[src/rtl/irq_ctrl_if.sv]
// APB slave bus bundle for the interrupt controller.
// Signal names follow the controller's side of the bus (inputs _i, outputs _o).
interface irq_ctrl_if;
  logic        psel_i;
  logic        penable_i;
  logic        pwrite_i;
  logic [3:0]  paddr_i;
  logic [31:0] pwdata_i;
  logic [31:0] prdata_o;
  logic        pready_o;

  modport master (
    output psel_i, penable_i, pwrite_i, paddr_i, pwdata_i,
    input  prdata_o, pready_o
  );

  modport slave (
    input  psel_i, penable_i, pwrite_i, paddr_i, pwdata_i,
    output prdata_o, pready_o
  );
endinterface

[src/rtl/irq_ctrl.sv]
// Interrupt controller: latches source requests into pending bits, masks them, picks the
// lowest-index active source and runs a claim/complete handshake with the core over APB.
module irq_ctrl #(
  parameter int N_SRC = 8
) (
  input  logic             clk_i,
  input  logic             rst_i,
  input  logic [N_SRC-1:0] irq_i,
  irq_ctrl_if.slave        apb,
  output logic             irq_o
);

  typedef enum logic [1:0] {IDLE, PEND, SERV} state_t;

  localparam logic [1:0] IDX_PENDING = 2'd0;
  localparam logic [1:0] IDX_ENABLE  = 2'd1;
  localparam logic [1:0] IDX_EDGE    = 2'd2;
  localparam logic [1:0] IDX_CLAIM   = 2'd3;

  state_t           r_state;
  logic [N_SRC-1:0] r_irq_d;
  logic [N_SRC-1:0] r_pending;
  logic [N_SRC-1:0] r_enable;
  logic [N_SRC-1:0] r_edge;
  logic [7:0]       r_claim_id;

  logic             w_access;
  logic             w_rd;
  logic             w_wr;
  logic [1:0]       w_idx;
  logic [N_SRC-1:0] w_set;
  logic [N_SRC-1:0] w_active;
  logic [N_SRC-1:0] w_w1c;
  logic [N_SRC-1:0] w_claim_clr;
  logic [N_SRC-1:0] w_win_oh;
  logic [7:0]       w_win_id;
  logic             w_any;
  logic             w_claim_rd;
  logic             w_claim_take;
  logic             w_complete_ok;
  logic             w_unused_ok;

  assign w_access = apb.psel_i & apb.penable_i;
  assign w_rd     = w_access & ~apb.pwrite_i;
  assign w_wr     = w_access &  apb.pwrite_i;
  assign w_idx    = apb.paddr_i[3:2];

  // Byte-lane bits and data bits above the implemented width are don't-care.
  assign w_unused_ok = ^{apb.paddr_i[1:0], apb.pwdata_i};

  assign w_set    = (r_edge & irq_i & ~r_irq_d) | (~r_edge & irq_i);
  assign w_active = r_pending & r_enable;
  assign w_any    = |w_active;

  // Fixed priority: scanning downwards lets the lowest active index win.
  always_comb begin
    // NOTE: every always_comb output gets a default first, so no path can infer a latch.
    w_win_oh = '0;
    w_win_id = 8'd0;
    for (int i = N_SRC - 1; i >= 0; i--) begin
      if (w_active[i]) begin
        w_win_oh    = '0;
        w_win_oh[i] = 1'b1;
        w_win_id    = 8'(i + 1);
      end
    end
  end

  assign w_claim_rd    = w_rd && (w_idx == IDX_CLAIM);
  assign w_claim_take  = w_claim_rd && (r_state == PEND) && w_any;
  assign w_complete_ok = w_wr && (w_idx == IDX_CLAIM) && (r_state == SERV) &&
                         (apb.pwdata_i[7:0] == r_claim_id);

  assign w_w1c       = (w_wr && (w_idx == IDX_PENDING)) ? apb.pwdata_i[N_SRC-1:0] : '0;
  assign w_claim_clr = w_claim_take ? w_win_oh : '0;

  always_comb begin
    apb.prdata_o = 32'd0;
    if (w_rd) begin
      unique case (w_idx)
        IDX_PENDING: apb.prdata_o = 32'(r_pending);
        IDX_ENABLE:  apb.prdata_o = 32'(r_enable);
        IDX_EDGE:    apb.prdata_o = 32'(r_edge);
        IDX_CLAIM:   apb.prdata_o = w_claim_take ? {24'd0, w_win_id} : 32'd0;
        default:     apb.prdata_o = 32'd0;
      endcase
    end
  end

  assign apb.pready_o = w_access;

  // NOTE: sequential state uses non-blocking assignments so every register samples pre-edge values.
  always_ff @(posedge clk_i or posedge rst_i) begin
    if (rst_i) begin
      r_irq_d   <= '0;
      r_pending <= '0;
      r_enable  <= '0;
      r_edge    <= '0;
    end else begin
      r_irq_d   <= irq_i;
      // A new request in the same cycle as a clear keeps the bit pending.
      r_pending <= (r_pending & ~w_w1c & ~w_claim_clr) | w_set;
      if (w_wr && (w_idx == IDX_ENABLE)) r_enable <= apb.pwdata_i[N_SRC-1:0];
      if (w_wr && (w_idx == IDX_EDGE))   r_edge   <= apb.pwdata_i[N_SRC-1:0];
    end
  end

  always_ff @(posedge clk_i or posedge rst_i) begin
    if (rst_i) begin
      r_state    <= IDLE;
      r_claim_id <= 8'd0;
    end else begin
      unique case (r_state)
        IDLE: if (w_any) r_state <= PEND;
        PEND: begin
          if (w_claim_take) begin
            r_state    <= SERV;
            r_claim_id <= w_win_id;
          end else if (!w_any) begin
            r_state <= IDLE;
          end
        end
        SERV: begin
          if (w_complete_ok) begin
            r_state    <= IDLE;
            r_claim_id <= 8'd0;
          end
        end
        default: r_state <= IDLE;
      endcase
    end
  end

  assign irq_o = (r_state == PEND);

endmodule

[src/flat_wrapper.sv]
// flat-port wrapper written by rule: the top's interface ports become plain ports
module irq_ctrl_flat 
#(
  parameter int N_SRC = 8
)
  (clk_i, rst_i, irq_i, irq_o, apb_psel_i, apb_penable_i, apb_pwrite_i, apb_paddr_i, apb_pwdata_i, apb_prdata_o, apb_pready_o);
  irq_ctrl_if apb_i ();
  input  logic clk_i;
  input  logic rst_i;
  input  logic [N_SRC-1:0] irq_i;
  output logic irq_o;
  input wire logic [$bits(apb_i.psel_i)-1:0] apb_psel_i;
  input wire logic [$bits(apb_i.penable_i)-1:0] apb_penable_i;
  input wire logic [$bits(apb_i.pwrite_i)-1:0] apb_pwrite_i;
  input wire logic [$bits(apb_i.paddr_i)-1:0] apb_paddr_i;
  input wire logic [$bits(apb_i.pwdata_i)-1:0] apb_pwdata_i;
  output wire logic [$bits(apb_i.prdata_o)-1:0] apb_prdata_o;
  output wire logic [$bits(apb_i.pready_o)-1:0] apb_pready_o;
  assign apb_i.psel_i = apb_psel_i;
  assign apb_i.penable_i = apb_penable_i;
  assign apb_i.pwrite_i = apb_pwrite_i;
  assign apb_i.paddr_i = apb_paddr_i;
  assign apb_i.pwdata_i = apb_pwdata_i;
  assign apb_prdata_o = apb_i.prdata_o;
  assign apb_pready_o = apb_i.pready_o;
  irq_ctrl #(.N_SRC(N_SRC)) u_core (.clk_i(clk_i), .rst_i(rst_i), .irq_i(irq_i), .apb(apb_i), .irq_o(irq_o));
endmodule
[config.mk]
export PLATFORM = asap7
export DESIGN_NAME = irq_ctrl_flat
export DESIGN_NICKNAME = d
export VERILOG_FILES = /design/src/rtl/irq_ctrl_if.sv /design/src/rtl/irq_ctrl.sv /design/src/flat_wrapper.sv
export SDC_FILE = /design/constraint.sdc
export NUM_CORES = 1
export LEC_CHECK = 0
export BUFFER_PORTS_ARGS = -buffer_cell BUFx4_ASAP7_75t_R
export CAP_MARGIN = 25
export CORE_MARGIN = 0.5
export CORE_UTILIZATION = 30
export CORNER = BC
export DETAILED_ROUTE_END_ITERATION = 8
export PLACE_DENSITY_LB_ADDON = 0.3
export REMOVE_ABC_BUFFERS = 1
export SLEW_MARGIN = 20
export SYNTH_ARGS = -nofsm -noshare
export SYNTH_HDL_FRONTEND = slang
export SYNTH_SLANG_ARGS = --single-unit
[constraint.sdc]
# times in ps, capacitances in fF
create_clock -name clk_i -period 195 [get_ports clk_i]
set_input_delay 29.25 -clock clk_i [delete_from_list [all_inputs] [get_ports clk_i]]
set_output_delay 29.25 -clock clk_i [all_outputs]
set_load 10 [all_outputs]
[asap7_excerpts/config.mk]
# Some lines of asap7/config.mk
# A value set with ?= is a default, which the design's own settings replace.
export DONT_USE_CELLS          = *x1p*_ASAP7* *xp*_ASAP7*
export DONT_USE_CELLS          += SDF* ICG*
export IO_PLACER_H             ?= M4
export IO_PLACER_V             ?= M5
export PLACE_DENSITY ?= 0.60
export MIN_ROUTING_LAYER       ?= M2
export MIN_CLK_ROUTING_LAYER   ?= M4
export MAX_ROUTING_LAYER       ?= M7
[asap7_excerpts/tech.lef]
# Some lines of asap7/lef/asap7_tech_1x_201209.lef
LAYER M2
  TYPE ROUTING ;
  DIRECTION HORIZONTAL ;
  WIDTH 0.018 ;
  PITCH 0.045 0.036 ;
END M2
LAYER M3
  TYPE ROUTING ;
  DIRECTION VERTICAL ;
  PITCH 0.036 ;
  WIDTH 0.018 ;
END M3
LAYER M4
  TYPE ROUTING ;
  DIRECTION HORIZONTAL ;
  PITCH 0.048 ;
  WIDTH 0.024 ;
END M4
LAYER M5
  TYPE ROUTING ;
  DIRECTION VERTICAL ;
  PITCH 0.048 ;
  WIDTH 0.024 ;
END M5
LAYER M6
  TYPE ROUTING ;
  DIRECTION HORIZONTAL ;
  PITCH 0.064 ;
  WIDTH 0.032 ;
END M6
LAYER M7
  TYPE ROUTING ;
  DIRECTION VERTICAL ;
  PITCH 0.064 ;
  WIDTH 0.032 ;
  TYPE ROUTING ;
  DIRECTION VERTICAL ;
END M7
# Some lines of asap7/lef/asap7sc7p5t_28_R_1x_220121a.lef
SITE asap7sc7p5t
  CLASS CORE ;
  SIZE 0.054 BY 0.270 ;
END asap7sc7p5t
[asap7_excerpts/setRC.tcl]
# Some lines of asap7/setRC.tcl
# kohm/um and fF/um, for estimates until the routed wires are extracted.
set_layer_rc -layer M2 -resistance 4.62311E-02 -capacitance 1.84542E-01
set_layer_rc -layer M3 -resistance 3.63251E-02 -capacitance 1.53955E-01
set_layer_rc -layer M4 -resistance 2.03083E-02 -capacitance 1.89434E-01
set_layer_rc -layer M5 -resistance 1.93005E-02 -capacitance 1.71593E-01
set_layer_rc -layer M6 -resistance 1.18619E-02 -capacitance 1.76146E-01
set_layer_rc -layer M7 -resistance 1.25311E-02 -capacitance 1.47030E-01
set_wire_rc -signal -resistance 3.23151E-02 -capacitance 1.73323E-01
set_wire_rc -clock -resistance 5.13971E-02 -capacitance 1.44549E-01
[asap7_excerpts/cells.lib]
/* Excerpt of the cell library that the flow read, with its values unchanged. Cells: for some kinds
   of gate, the type with the most total area after synthesis of run 1. It also covers part of the
   worst setup path after layout of run 1. Delay tables are given for some arcs of that path, cut to
   the rows and columns near its slews and loads. Where several tables fit an arc's edges, the
   slowest sets its delay; tables that set no delay on this path are left out. Further tables are
   examples, with their first few index points only. Units and nominal conditions, the same in each
   file, are given once. Other cells, attributes and tables are omitted. */
/* asap7/lib/NLDM/asap7sc7p5t_AO_RVT_FF_nldm_211120.lib.gz */
library (asap7sc7p5t_AO_RVT_FF_nldm_211120) {
  delay_model : table_lookup;
  capacitive_load_unit (1,ff);
  leakage_power_unit : "1pW";
  time_unit : "1ps";
  voltage_unit : "1V";
  nom_temperature : 0;
  nom_voltage : 0.77;
  operating_conditions (PVT_0P77V_0C) {
    process : 1;
    temperature : 0;
    voltage : 0.77;
  }
  lu_table_template (delay_template_7x7_x1) {
    variable_1 : input_net_transition;
    variable_2 : total_output_net_capacitance;
  }
  cell (AO21x1_ASAP7_75t_R) {
    area : 0.08748;
    leakage_power () {
      value : 82.0151;
    }
    pin (Y) {
      direction : output;
      function : "(A1 * A2) + (B)";
    }
    pin (A1) {
      direction : input;
      capacitance : 0.620008;
    }
    pin (A2) {
      direction : input;
      capacitance : 0.634173;
    }
    pin (B) {
      direction : input;
      capacitance : 0.634463;
    }
  }
  cell (AOI221x1_ASAP7_75t_R) {
    area : 0.20412;
    pin (Y) {
      direction : output;
      function : "(!A1 * !B1 * !C) + (!A1 * !B2 * !C) + (!A2 * !B1 * !C) + (!A2 * !B2 * !C)";
      timing () {
        related_pin : "B2";
        timing_sense : negative_unate;
        timing_type : combinational;
        when : "(A1 * !A2 * B1 * !C)";
        cell_rise (delay_template_7x7_x1) {
          index_1 ("10, 20, 40");
          index_2 ("0.72, 1.44, 2.88");
          values ( \
            "11.1408, 13.9264, 19.3774", \
            "13.1934, 16.2399, 21.8185", \
            "16.0672, 19.7238, 26.0982" \
          );
        }
      }
    }
    pin (A1) {
      direction : input;
      capacitance : 0.975663;
    }
    pin (A2) {
      direction : input;
      capacitance : 0.929709;
    }
    pin (B1) {
      direction : input;
      capacitance : 0.978058;
    }
    pin (B2) {
      direction : input;
      capacitance : 0.937198;
    }
    pin (C) {
      direction : input;
      capacitance : 0.953341;
    }
  }
}
/* asap7/lib/NLDM/asap7sc7p5t_INVBUF_RVT_FF_nldm_220122.lib.gz */
library (asap7sc7p5t_INVBUF_RVT_FF_nldm_211120) {
  lu_table_template (delay_template_7x7_x1) {
    variable_1 : input_net_transition;
    variable_2 : total_output_net_capacitance;
  }
  cell (BUFx2_ASAP7_75t_R) {
    area : 0.0729;
    leakage_power () {
      value : 86.9786;
    }
    pin (Y) {
      direction : output;
      function : "A";
    }
    pin (A) {
      direction : input;
      capacitance : 0.577042;
    }
  }
  cell (BUFx5_ASAP7_75t_R) {
    area : 0.11664;
    pin (Y) {
      direction : output;
      function : "A";
      timing () {
        related_pin : "A";
        timing_sense : positive_unate;
        timing_type : combinational;
        cell_rise (delay_template_7x7_x1) {
          index_1 ("5, 10, 20");
          index_2 ("2.88, 5.76, 11.52");
          values ( \
            "15.3618, 17.526, 21.1881", \
            "16.8515, 19.0056, 22.6692", \
            "19.9408, 22.0894, 25.7483" \
          );
        }
      }
    }
    pin (A) {
      direction : input;
      capacitance : 0.6936;
    }
  }
}
/* asap7/lib/NLDM/asap7sc7p5t_OA_RVT_FF_nldm_211120.lib.gz */
library (asap7sc7p5t_OA_RVT_FF_nldm_211120) {
  lu_table_template (delay_template_7x7_x1) {
    variable_1 : input_net_transition;
    variable_2 : total_output_net_capacitance;
  }
  cell (OA21x2_ASAP7_75t_R) {
    area : 0.10206;
    leakage_power () {
      value : 118.393;
    }
    pin (Y) {
      direction : output;
      function : "(A1 * B) + (A2 * B)";
    }
    pin (A1) {
      direction : input;
      capacitance : 0.618357;
    }
    pin (A2) {
      direction : input;
      capacitance : 0.64849;
    }
    pin (B) {
      direction : input;
      capacitance : 0.636321;
    }
  }
  cell (OA22x2_ASAP7_75t_R) {
    area : 0.1458;
    pin (Y) {
      direction : output;
      function : "(A1 * B1) + (A1 * B2) + (A2 * B1) + (A2 * B2)";
      timing () {
        related_pin : "B1";
        timing_sense : positive_unate;
        timing_type : combinational;
        when : "(A1 * A2 * !B2)";
        cell_fall (delay_template_7x7_x1) {
          index_1 ("20, 40");
          index_2 ("1.44, 2.88");
          values ( \
            "22.3769, 24.8718", \
            "26.3555, 28.9164" \
          );
        }
      }
    }
    pin (A1) {
      direction : input;
      capacitance : 0.610814;
    }
    pin (A2) {
      direction : input;
      capacitance : 0.649591;
    }
    pin (B1) {
      direction : input;
      capacitance : 0.563203;
    }
    pin (B2) {
      direction : input;
      capacitance : 0.618206;
    }
  }
}
/* asap7/lib/NLDM/asap7sc7p5t_SIMPLE_RVT_FF_nldm_211120.lib.gz */
library (asap7sc7p5t_SIMPLE_RVT_FF_nldm_250407) {
  lu_table_template (delay_template_7x7) {
    variable_1 : input_net_transition;
    variable_2 : total_output_net_capacitance;
  }
  cell (AND4x2_ASAP7_75t_R) {
    area : 0.11664;
    pin (Y) {
      direction : output;
      function : "(A * B * C * D)";
      timing () {
        related_pin : "B";
        timing_sense : positive_unate;
        timing_type : combinational;
        cell_fall (delay_template_7x7) {
          index_1 ("5, 10");
          index_2 ("1.44, 2.88, 5.76");
          values ( \
            "12.6639, 14.7813, 18.4685", \
            "14.3903, 16.5106, 20.2031" \
          );
        }
      }
    }
    pin (A) {
      direction : input;
      capacitance : 0.656848;
    }
    pin (B) {
      direction : input;
      capacitance : 0.613642;
    }
    pin (C) {
      direction : input;
      capacitance : 0.611367;
    }
    pin (D) {
      direction : input;
      capacitance : 0.629098;
    }
  }
  cell (NAND2x1_ASAP7_75t_R) {
    area : 0.08748;
    cell_leakage_power : 73.0228;
    leakage_power () {
      value : 73.0228;
    }
    pin (Y) {
      direction : output;
      function : "(!A) + (!B)";
    }
    pin (A) {
      direction : input;
      capacitance : 1.07898;
    }
    pin (B) {
      direction : input;
      capacitance : 1.08055;
    }
  }
  cell (OR2x2_ASAP7_75t_R) {
    area : 0.08748;
    pin (Y) {
      direction : output;
      function : "(A) + (B)";
      timing () {
        related_pin : "A";
        timing_sense : positive_unate;
        timing_type : combinational;
        cell_fall (delay_template_7x7) {
          index_1 ("5, 10");
          index_2 ("2.88, 5.76");
          values ( \
            "19.0773, 23.1727", \
            "20.2612, 24.362" \
          );
        }
      }
    }
    pin (A) {
      direction : input;
      capacitance : 0.574119;
    }
    pin (B) {
      direction : input;
      capacitance : 0.572042;
    }
  }
  cell (OR4x1_ASAP7_75t_R) {
    area : 0.10206;
    pin (Y) {
      direction : output;
      function : "(A) + (B) + (C) + (D)";
      timing () {
        related_pin : "D";
        timing_sense : positive_unate;
        timing_type : combinational;
        cell_fall (delay_template_7x7) {
          index_1 ("5, 10, 20, 40");
          index_2 ("0.72, 1.44, 2.88");
          values ( \
            "25.4774, 28.3551, 33.0621", \
            "26.2724, 29.148, 33.85", \
            "27.7786, 30.6621, 35.3639", \
            "30.1552, 33.0999, 37.8695" \
          );
        }
      }
    }
    pin (A) {
      direction : input;
      capacitance : 0.65693;
    }
    pin (B) {
      direction : input;
      capacitance : 0.613645;
    }
    pin (C) {
      direction : input;
      capacitance : 0.612334;
    }
    pin (D) {
      direction : input;
      capacitance : 0.630443;
    }
  }
}
/* asap7/lib/NLDM/asap7sc7p5t_SEQ_RVT_FF_nldm_220123.lib */
library (asap7sc7p5t_SEQ_RVT_FF_nldm_220123) {
  lu_table_template (delay_template_7x7) {
    variable_1 : input_net_transition;
    variable_2 : total_output_net_capacitance;
  }
  power_lut_template (passive_power_template_7x1) {
    variable_1 : input_transition_time;
  }
  cell (DFFASRHQNx1_ASAP7_75t_R) {
    area : 0.37908;
    leakage_power () {
      value : 190.671;
    }
    pin (QN) {
      direction : output;
      function : "IQN";
      timing () {
        related_pin : "CLK";
        timing_sense : non_unate;
        timing_type : rising_edge;
        cell_fall (delay_template_7x7) {
          index_1 ("10, 20, 40");
          index_2 ("2.88, 5.76");
          values ( \
            "48.2945, 57.9249", \
            "51.0991, 60.73", \
            "55.2367, 64.8754" \
          );
        }
      }
    }
    pin (CLK) {
      direction : input;
      capacitance : 0.503152;
      internal_power () {
        when : "(!D * !RESETN * !SETN * !QN)";
        rise_power (passive_power_template_7x1) {
          index_1 ("5, 10");
          values ( \
            "0.3345, 0.32966" \
          );
        }
      }
    }
    pin (D) {
      direction : input;
      capacitance : 0.623429;
    }
    pin (RESETN) {
      direction : input;
      capacitance : 0.802909;
    }
    pin (SETN) {
      direction : input;
      capacitance : 1.16446;
    }
    ff (IQN,IQNN) {
      clear : "!SETN";
      clocked_on : "CLK";
      next_state : "!D";
      preset : "!RESETN";
    }
  }
}
Word level (Yosys, flattened, before mapping):

Index checks and enable logic that the tools add are counted.

* eq/ne operators: 10
* multiplexer cells: 29
* bitwise gates (word level): 16
* reduce and logical (&&, ||, !) cells: 15

Operators with widths (number)
* one-hot mux 32 bit (4 select lines): 1
* two-way mux 8 bit: 12
* AND 8 bit: 6
* two-way mux 4 bit: 9
* two-way mux 32 bit: 1
* NOT 8 bit: 4
* OR 8 bit: 2
* one-hot mux 8 bit (2 select lines): 1
* logical AND 1 bit: 9
* == test 8 bit: 1
* two-way mux 2 bit: 4
* OR reduction 8 bit: 1
* == test 2 bit (second input constant): 3
* != test 2 x 1 -> 1 bit (second input constant): 3
* one-hot mux 2 bit (3 select lines): 1
* AND reduction 3 bit: 2
* == test 2 x 1 -> 1 bit (second input constant): 2
* logical NOT 2 bit: 2
* AND 1 bit: 3
* != test 3 bit (second input constant): 1
* nonzero test 2 bit: 1
* NOT 1 bit: 1

* bits in registers: 42
* bits of input ports: 49

Logic depth before layout (Yosys ltp):

Gate-level depths: netlist of run 1.

* depth after elaboration: 13
* depth in mapped cells: 8
* depth with buffers taken out: 6

Worst setup path after synthesis of run 1:

No wires, ideal clock.

* path type: flip-flop to output port
* from: reg u_core.r_enable[2]
* to: out apb_prdata_o[1]
* arrival time: 214.6 ps
* path slack: -48.9 ps
* cell stages (with the launch flop): 7
* path through: DFFASRHQNx1 -> OA222x2 -> AND4x1 -> OR2x2 -> BUFx6f -> OR4x1 -> AOI221x1

* longest elaborated chain between the ends: 7

RTL lines
* start: declaration: line irq_ctrl.sv:23 `logic [N_SRC-1:0] r_enable;`
* start signal: assignment: line irq_ctrl.sv:103 `if (w_wr && (w_idx == IDX_ENABLE)) r_enable <= apb.pwdata_i[N_SRC-1:0];`
* AND 8 bit (*): line irq_ctrl.sv:52 `assign w_active = r_pending & r_enable;`
* two-way mux 4 bit (3 in series): line irq_ctrl.sv:61 `if (w_active[i]) begin`
* two-way mux 4 bit (*): line irq_ctrl.sv:84 `IDX_CLAIM: apb.prdata_o = w_claim_take ? {24'd0, w_win_id} : 32'd0;`
* one-hot mux 32 bit (4 select lines) (*): line irq_ctrl.sv:80 `unique case (w_idx)`
* two-way mux 32 bit (*): line irq_ctrl.sv:79 `if (w_rd) begin`
* end: declaration: line flat_wrapper.sv:17 `output wire logic [$bits(apb_i.prdata_o)-1:0] apb_prdata_o;`

Every way passes the cells marked *; elsewhere a longest branch is shown, timed or not. The select of a mux whose other input is x is not followed.

Worst setup path in the final report of run 1:

* from: reg u_core.r_pending[4]
* to: out apb_prdata_o[1]

* longest elaborated chain between the ends: 9

RTL lines
* start: declaration: line irq_ctrl.sv:22 `logic [N_SRC-1:0] r_pending;`
* start signal: assignment: line irq_ctrl.sv:102 `r_pending <= (r_pending & ~w_w1c & ~w_claim_clr) | w_set;`
* AND 8 bit (*): line irq_ctrl.sv:52
* two-way mux 4 bit (5 in series): line irq_ctrl.sv:61
* two-way mux 4 bit (*): line irq_ctrl.sv:84
* one-hot mux 32 bit (4 select lines) (*): line irq_ctrl.sv:80
* two-way mux 32 bit (*): line irq_ctrl.sv:79

Marks and branches as above.

The excerpt's cells in the synthesized netlist of run 1:

Instances and area
* DFFASRHQNx1: number 38, area of all instances 14.405 µm²
* OA21x2: number 27, area of all instances 2.756 µm²
* BUFx2: number 31, area of all instances 2.260 µm²
* NAND2x1: number 24, area of all instances 2.100 µm²
* AO21x1: number 18, area of all instances 1.575 µm²
* OR4x1: number 7, area of all instances 0.714 µm²
* AOI221x1: number 3, area of all instances 0.612 µm²
* OR2x2: number 7, area of all instances 0.612 µm²
* OA22x2: number 2, area of all instances 0.292 µm²
* types not in the excerpt (19): number 74, area of all instances 7.552 µm²
* total: number 231, area of all instances 32.878 µm²

Worst setup path after layout of run 1, arc by arc:

Extracted parasitics: loads include the wires, and delays are computed at the effective capacitance, not at the whole load.

* path type: flip-flop to output port
* launch clock arrival: 39.4 ps

Arcs
* DFFASRHQNx1: timing arc CLK to QN, edges rise to fall, input wire delay 0.0 ps, input slew 27.0 ps, fanout 4, load 3.03 fF, arc delay 52.9 ps
* OA22x2: timing arc B1 to Y, edges fall to fall, input wire delay 0.4 ps, input slew 28.1 ps, fanout 2, load 1.74 fF, arc delay 24.4 ps
* AND4x2: timing arc B to Y, edges fall to fall, input wire delay 0.2 ps, input slew 9.8 ps, fanout 2, load 2.07 fF, arc delay 15.2 ps
* OR2x2: timing arc A to Y, edges fall to fall, input wire delay 0.1 ps, input slew 8.5 ps, fanout 3, load 2.89 fF, arc delay 19.7 ps
* OR4x1: timing arc D to Y, edges fall to fall, input wire delay 0.5 ps, input slew 12.1 ps, fanout 2, load 1.83 fF, arc delay 30.7 ps
* AOI221x1: timing arc B2 to Y, edges fall to rise, input wire delay 0.1 ps, input slew 15.9 ps, fanout 1, load 1.09 fF, arc delay 13.8 ps
* BUFx5: timing arc A to Y, edges rise to rise, input wire delay 0.1 ps, input slew 19.4 ps, fanout 1, load 10.22 fF, arc delay 24.3 ps

* arrival time: 222.9 ps
* required time: 165.8 ps
* path slack: -57.1 ps

==> results_dict.tcl, run 1 <==
set metrics [dict create \
    status "finished with violations" \
    worst_setup_path_end_kind "output port" \
    violations "setup timing" \
    seq_area_frac_synth_pct 43.8 \
    fin_crit_ps 252 \
    drt-initial-drc-count 52 \
    antenna_left 0 \
    layout-drive-gt1-share_pct 47.1 \
    ys.flop_type "DFFASRHQNx1" \
    clk_pin_slew_ps 27 \
    relSlewSlack_pct 71.1 \
    fillCellCount 583 \
    hpwl_um 593 \
    post-route-period-util_pct 129 \
    rsz0062_at_grt "true" \
    tightestPinTransition_ps 92.6 \
    cp_num_buf_inv 1 \
    cts_tree "built" \
    clockRootBuffer "BUFx2" \
    drtPass1Iterations 4 \
    avgSynthCellArea_um2 0.142 \
    drv_slew 0 \
    crit_required_ps 166 \
    io_pins 83 \
    p_per_area_nw_per_um2 19000 \
    hold_violations 0 \
    grt_remaining_overflow 0 \
    crit_chain "OA22x2, AND4x2, OR2x2, OR4x1, AOI221x1, BUFx5" \
    area_delta_synth_final_pct 43.5 \
    vias 2700 \
    finalInstanceArea_um2 47.2 \
    hp-class "primary input to register" \
    finalWorstSetupSlack_ps -57.1 \
    crit_type "register to output port" \
    die_x_um 11.5 \
    grt_use_total_pct 7.45 \
    cts-htree-levels 2 \
    fp.dieH_um 11.5 \
    drt-total-wl_um 768 \
    setup_tns_ps -227 \
    slowest_stage "DFFASRHQNx1" \
    vias_per_cell 5.97 \
    start_util_pct 30.7 \
    syn_inst 231 \
    io_buffer_count 32 \
    fin_skew_ps 3.70 \
    synth_seq_cells 38 \
    yosysWarnings 1 \
    ir_drop_mv 4.84 \
    drc 0 \
    crit_fanout 4 \
    cts_made_buffers 5 \
    grt_max_degree 39 \
    syn_area_um2 32.9 \
    rows 38 \
    diodes 0 \
    crit_arrival_ps 223 \
    cp_slowest_stage_delay_ps 53 \
    leakage_nw 28.8 \
    synth.distinct_cells 28 \
    maxCapViolCount 0 \
    regArea_um2 14.4 \
    cp_top_family "simple AND/OR/NAND/NOR gates" \
    cts.sinks 38 \
    wl_per_cell_um 1.70 \
    fin_nets 424 \
    multi_input_area_um2 15.9 \
    setup_viol_count_final 5 \
    clk_latency_ps 40 \
    die_area_um2 132 \
    crit_path_start_kind "register" \
    gp_congestion 0.563 \
    fmax_mhz 3970 \
    placed_cell_area_um2 43.3 \
    async_flop_share_pct 100 \
    clockBufferDepth 2 \
    grt_pass1_wl_um 1250 \
    core_um2 107 \
    grt_pass1_vias 2670 \
]
## power breakdown
| group | switching, mW | internal, mW | total (mW) |
|---|---|---|---|
| clock network | 0.100 | 0.0987 | 0.199 |
| registers | 0.0292 | 0.307 | 0.336 |
| logic | 0.176 | 0.183 | 0.359 |
| total | 0.306 | 0.588 | 0.894 |
## layout make-up
| cell class | count | share of cell area, % |
|---|---|---|
| multi-input combinational | 151 | 33.8 |
| sequential | 38 | 30.5 |
| timing repair buffer | 109 | 22.7 |
| tie | 62 | 5.75 |
| tap | 76 | 4.70 |
| clock buffer | 8 | 1.79 |
| inverter | 8 | 0.742 |
## synthesized netlist by cell type, types with 4 or more instances
cell          n  area (µm²)
AOI21x1       7       0.816
DFFASRHQNx1  38        14.4
INVx1         8       0.350
XNOR2x2       4       0.642
OAI22x1       4       0.583
NOR2x1        8       0.700
NAND2x1      24        2.10
OAI21x1       5       0.583
OR3x1         9       0.787
AND2x2       11       0.962
AO21x1       18        1.57
BUFx2        31        2.26
OR4x1         7       0.714
OA21x2       27        2.76
OR2x2         7       0.612
## metal layers
layer	vias to the layer above	wire (µm)	GRT usage, %
M1	1012	-	-
M2	1501	304	17.3
M5	0	20	1.84
M7	-	0	0
M3	154	387	15.4
M4	33	56	1.75
M6	0	0	0
## cells in the final DEF (no fill, tap or decap), types with 9 or more instances in the layout
cell type	instances
NAND2x1	22
BUFx4	24
TIEHIx1	38
OA21x2	27
DFFASRHQNx1	38
AND2x2	11
TIELOx1	24
BUFx3	58
BUFx6f	15
AO21x1	18
OR3x1	9
BUFx2	15
## per-stage QoR
stage	util (%)	power (mW)	cells	setup slack [ps]	hold slack [ps]
after CTS	43.3	0.890	446	-61.4	2.09
after detailed placement	40.5	0.669	418	-20.9	36.3
final	44.1	0.894	452	-57.1	2.61
after floorplan	-	0.568	259	-43.8	19.3
after global placement	40.5	0.667	418	-23.8	36.2
after global routing	44.1	0.922	452	-66.8	0.173
## cell families after synthesis
logic type | count (synthesis) | synth area share (%)
and+or+nand+nor | 75 | 20.8
AOI/OAI and AO/OA | 72 | 24.8
buffers and inverters | 40 | 8.38
DFF | 38 | 43.8
xor gates and xnor gates | 4 | 1.95
other | 2 | 0.266
## state kept, by name (all words and copies together) (netlist names)
name	count
u_core.r_claim_id	4
u_core.r_enable	8
u_core.r_edge	8
u_core.r_pending	8
u_core.r_irq_d	8
u_core.r_state	2
## path summary, 6_finish.rpt
check                      slack (ps)  cells past startpoint            startpoint                   end
hold / removal                      3                      2              irq_i[1]     u_core.r_irq_d[1]
setup / recovery                  -57                      6   u_core.r_pending[4]       apb_prdata_o[1]
setup reg to reg                    3                      7    u_core.r_enable[2]   u_core.r_pending[1]
max in group asynchronous         152                      3                 rst_i      u_core.r_edge[6]
hold reg to reg                    40                      1  u_core.r_claim_id[0]  u_core.r_claim_id[0]
min in group asynchronous          19                      3                 rst_i     u_core.r_irq_d[2]
## worst register-to-register path: stages (launching register included)
cell	delay (ps)
DFFASRHQNx1	49
OA222x2	30
AND4x2	27
OR2x2	19
BUFx3	15
BUFx6f	13
OR3x1	13
AO21x1	13
## repair_timing
| action | CTS | global route |
|---|---|---|
| setup buffers | 12 | 5 |
| pin swaps | 21 | 8 |
| gates cloned | 0 | 0 |
| hold buffers | 8 | 1 |
| hold endpoints to repair | 8 | 1 |
| gates resized for setup | 18 | 9 |
| setup endpoints to repair | 9 | 11 |
Power figures use the tool's default switching activity.
==> inputs of run 2 (changes only) <==
- SKIP_CTS_REPAIR_TIMING: not set -> 1
- clock period: 195 -> 240 ps (I/O delays scaled with it)
==> results_dict.tcl, run 2 (synthesis gave the netlist of run 1 again) <==
set metrics [dict create \
    rr_startpoint "u_core.r_pending[1]" \
    start_util_pct 30.7 \
    grt_pass1_vias 2282 \
    vias 2552 \
    clockRootBuffer "BUFx2" \
    cts.sinks 38 \
    hold_violations 0 \
    violations "setup timing" \
    crit_arrival_ps 233 \
    layout-drive-gt1-share_pct 41.0 \
    rows 38 \
    crit_fanout 5 \
    grt_use_total_pct 6.73 \
    fin_nets 395 \
    antenna_left 0 \
    cts_tree "built" \
    post-route-period-util_pct 112 \
    die_area_um2 132 \
    io_buffer_count 32 \
    drt-total-wl_um 723 \
    wl_per_cell_um 1.71 \
    ir_drop_mv 3.75 \
    worst_setup_path_end_kind "output port" \
    leakage_nw 24.4 \
    rsz0062_at_grt "true" \
    fin_crit_ps 269 \
    dp_slack_ps 9.96 \
    core_um2 107 \
    fin_skew_ps 3.70 \
    fin_util_pct 40.8 \
    fmax_mhz 3720 \
    clk_latency_ps 39 \
    final_common_cell "BUFx3" \
    fp.dieH_um 11.5 \
    cts-htree-levels 2 \
    hold_depth 2 \
    crit_type "register to output port" \
    rr_worst_depth 7 \
    hp-class "primary input to register" \
    instances_no_fill 422 \
    setup_viol_count_final 4 \
    finalWorstSetupSlack_ps -29.1 \
    dp_cells 395 \
    final_cell_mix "BUFx3 (39), DFFASRHQNx1 (38), TIEHIx1 (38)" \
    relSlewSlack_pct 61.8 \
    min_to "u_core.r_irq_d[1]" \
    m4_wirelength_um 50 \
    vias_per_cell 6.05 \
    m3_length_um 343 \
    die_x_um 11.5 \
    tightestPinTransition_ps 122 \
    diodes 0 \
    drv_slew 0 \
    hp-start "irq_i[1]" \
    crit_path_start_kind "register" \
    gp_congestion 0.565 \
    p_per_area_nw_per_um2 15900 \
    clockBufferDepth 2 \
    cts_made_buffers 5 \
    drtPass1Iterations 4 \
    crit_required_ps 204 \
    area_delta_synth_final_pct 32.8 \
    drt-initial-drc-count 65 \
    grt_max_degree 22 \
    drc 0 \
    reg2reg_to "u_core.r_claim_id[2]" \
    wl_m2_um 310 \
    grt_pass1_wl_um 1120 \
    clk_pin_slew_ps 27 \
    hpwl_um 554 \
    grt_remaining_overflow 0 \
    r2r_setup_slack_ps 34 \
    status "finished with violations" \
    maxCapViolCount 0 \
    io_pins 83 \
]
## run 2: critical path, cell delays in order (launching register included)
cell and delay (ps):
DFFASRHQNx1 54, OA222x2 29, AND4x1 17, OR2x2 24, OR4x1 28, AOI221x1 15
BUFx5 25
## run 2: layout make-up
type,instances,area (µm²)
fillers,566,63.3
multi-input cells,151,15.6
flip-flops and latches,38,14.4
repair buffers,80,7.49
tie cells,62,2.71
well taps,76,2.22
clock buffers,7,0.831
inverters,8,0.350
## run 2: power breakdown
part	switching (mW)	total, mW	internal, mW
Combinational	0.128	0.250	0.122
Clock	0.0797	0.164	0.0844
Sequential	0.0287	0.278	0.250
## run 2: worst max-delay path by stage
stage	from	endpoint	slack, ps
after CTS	u_core.r_pending[1]	apb_prdata_o[1]	-37
after global placement	apb_paddr_i[3]	apb_prdata_o[1]	7
after global routing	u_core.r_enable[1]	apb_prdata_o[1]	-36
final	u_core.r_pending[0]	apb_prdata_o[1]	-29
after floorplan	u_core.r_enable[2]	apb_prdata_o[1]	-6
after detailed placement	apb_paddr_i[3]	apb_prdata_o[1]	10
## run 2: per-stage QoR
| stage | TNS (ps) | hold slack, ps | area (µm²) | power (mW) |
|---|---|---|---|---|
| floorplan | -5.52 | 26.0 | 33.1 | 0.461 |
| detailed placement | 0 | 39.1 | 41.1 | 0.528 |
| global route | -116 | 6.52 | 43.7 | 0.714 |
| CTS | -132 | -2.97 | 41.9 | 0.688 |
| finish | -86.3 | 9.03 | 43.7 | 0.693 |
| global placement | 0 | 38.8 | 41.1 | 0.527 |
## run 2: metal layers
metal	global-route usage (%)	share of wire, %	vias up
M6	0	0	0
M4	1.87	6.9	29
M3	12.6	47	143
M2	16.8	43	1427
M7	0	0	-
M1	-	-	953
M5	1.80	2.5	0
==> inputs of run 3 (changes only) <==
- clock period: 240 -> 290 ps (I/O delays scaled with it)
==> results_dict.tcl, run 3 (synthesis gave the netlist of run 1 again) <==
set metrics [dict create \
    drtPass1Iterations 2 \
    cp_num_buf_inv 1 \
    crit_arrival_ps 238 \
    cts.sinks 38 \
    setup_tns_ps 0 \
    clk_latency_ps 38 \
    grt_remaining_overflow 0 \
    maxCapViolCount 0 \
    leakage_nw 22.1 \
    vias_per_cell 6.14 \
    post-route-period-util_pct 97.2 \
    r2r_setup_slack_ps 99 \
    hp-class "primary input to register" \
    hpwl_um 548 \
    crit_type "register to output port" \
    relSlewSlack_pct 54.1 \
    dp_cells 377 \
    crit_fanout 4 \
    setup_viol_count_final 0 \
    slowest_stage "DFFASRHQNx1" \
    cp_slowest_stage_delay_ps 52 \
    dp_slack_ps 32.9 \
    regArea_um2 14.4 \
    grt_pass1_vias 2230 \
    final_cell_mix "DFFASRHQNx1 (38), TIEHIx1 (38), BUFx4 (30)" \
    drt-total-wl_um 727 \
    hold_ws_ps 6.57 \
    status "completed" \
    io_buffer_count 32 \
    fp.dieH_um 11.5 \
    rr_startpoint "u_core.r_pending[3]" \
    grt_use_total_pct 6.65 \
    clockRootBuffer "BUFx2" \
    fmax_mhz 3550 \
    hold_violations 0 \
    rows 38 \
    cts-htree-levels 2 \
    clk_pin_slew_ps 25 \
    worst_setup_path_end_kind "output port" \
    fin_util_pct 39.1 \
    hold_depth 1 \
    fin_crit_ps 282 \
    die_x_um 11.5 \
    crit_required_ps 247 \
    die_area_um2 132 \
    drv_slew 0 \
    antenna_left 0 \
    grt_max_degree 22 \
    gp_congestion 0.551 \
    cts_made_buffers 5 \
    grt_pass1_wl_um 1110 \
    p_per_area_nw_per_um2 12800 \
    crit_chain "OA222x2, AND4x2, NOR2x1, NAND2x1, AOI221x1, BUFx4" \
    layout-drive-gt1-share_pct 37.9 \
    wl_per_cell_um 1.80 \
    cts_tree "built" \
    start_util_pct 30.7 \
    core_um2 107 \
    rsz0062_at_grt "false" \
    multi_input_area_um2 15.7 \
    fin_nets 376 \
    diodes 0 \
    instances_no_fill 403 \
    fillCellCount 577 \
    fin_skew_ps 3.48 \
    reg2reg_to "u_core.r_claim_id[1]" \
    area_delta_synth_final_pct 27.1 \
    drc 0 \
    tightestPinTransition_ps 147 \
    crit_path_start_kind "register" \
    vias 2474 \
    io_pins 83 \
    finalWorstSetupSlack_ps 8.10 \
    ir_drop_mv 2.85 \
    cp_top_family "simple AND/OR/NAND/NOR gates" \
    min_to "u_core.r_irq_d[5]" \
    drt-initial-drc-count 29 \
    hp-start "irq_i[5]" \
    rr_worst_depth 7 \
    clockBufferDepth 2 \
]
## run 3: final cells by class
| cell class | instances | area share [%] |
|---|---|---|
| clock buffer | 7 | 1.22 |
| tie | 62 | 6.49 |
| inverter | 8 | 0.837 |
| tap | 76 | 5.30 |
| timing repair buffer | 61 | 14.0 |
| sequential | 38 | 34.5 |
| multi-input combinational | 151 | 37.7 |
## run 3: where the power goes
group	total (mW)	leakage, nW	switching [mW]	internal, mW
sequential	0.231	4.68	0.0248	0.207
combinational	0.208	17.1	0.106	0.102
clock	0.0942	0.304	0.0621	0.0321
## run 3: worst reg2reg max path, delay by kind of cell (launching register included)
family                 cells  stage delay (ps)
DFF                        1               53
AOI/OAI and AO/OA          3               51
and+or+nand+nor            2               41
buffers and inverters      2               34
## run 3: worst max-delay path by stage
stage	start	end	slack [ps]	cells after the start
after detailed placement	u_core.r_enable[1]	apb_prdata_o[1]	33	6
after global routing	u_core.r_enable[1]	apb_prdata_o[0]	0.05	6
after global placement	u_core.r_enable[1]	apb_prdata_o[1]	30	6
final	u_core.r_enable[1]	apb_prdata_o[0]	8	6
after CTS	u_core.r_enable[1]	apb_prdata_o[1]	-14	6
after floorplan	u_core.r_enable[2]	apb_prdata_o[1]	37	5
## run 3: metal layers
layer	up-vias	global-route usage, %	wire (µm)
M1	915	-	-
M2	1393	16.0	311
M3	132	12.9	349
M4	34	1.84	43
M5	0	1.80	22
M6	0	0	0
M7	-	0	0
## run 3: per-stage QoR
step	total power, mW	cell area [µm²]
after CTS	0.515	40.0
after global placement	0.423	39.5
after detailed placement	0.424	39.5
after floorplan	0.382	33.1
final	0.534	41.8
after global routing	0.550	41.8
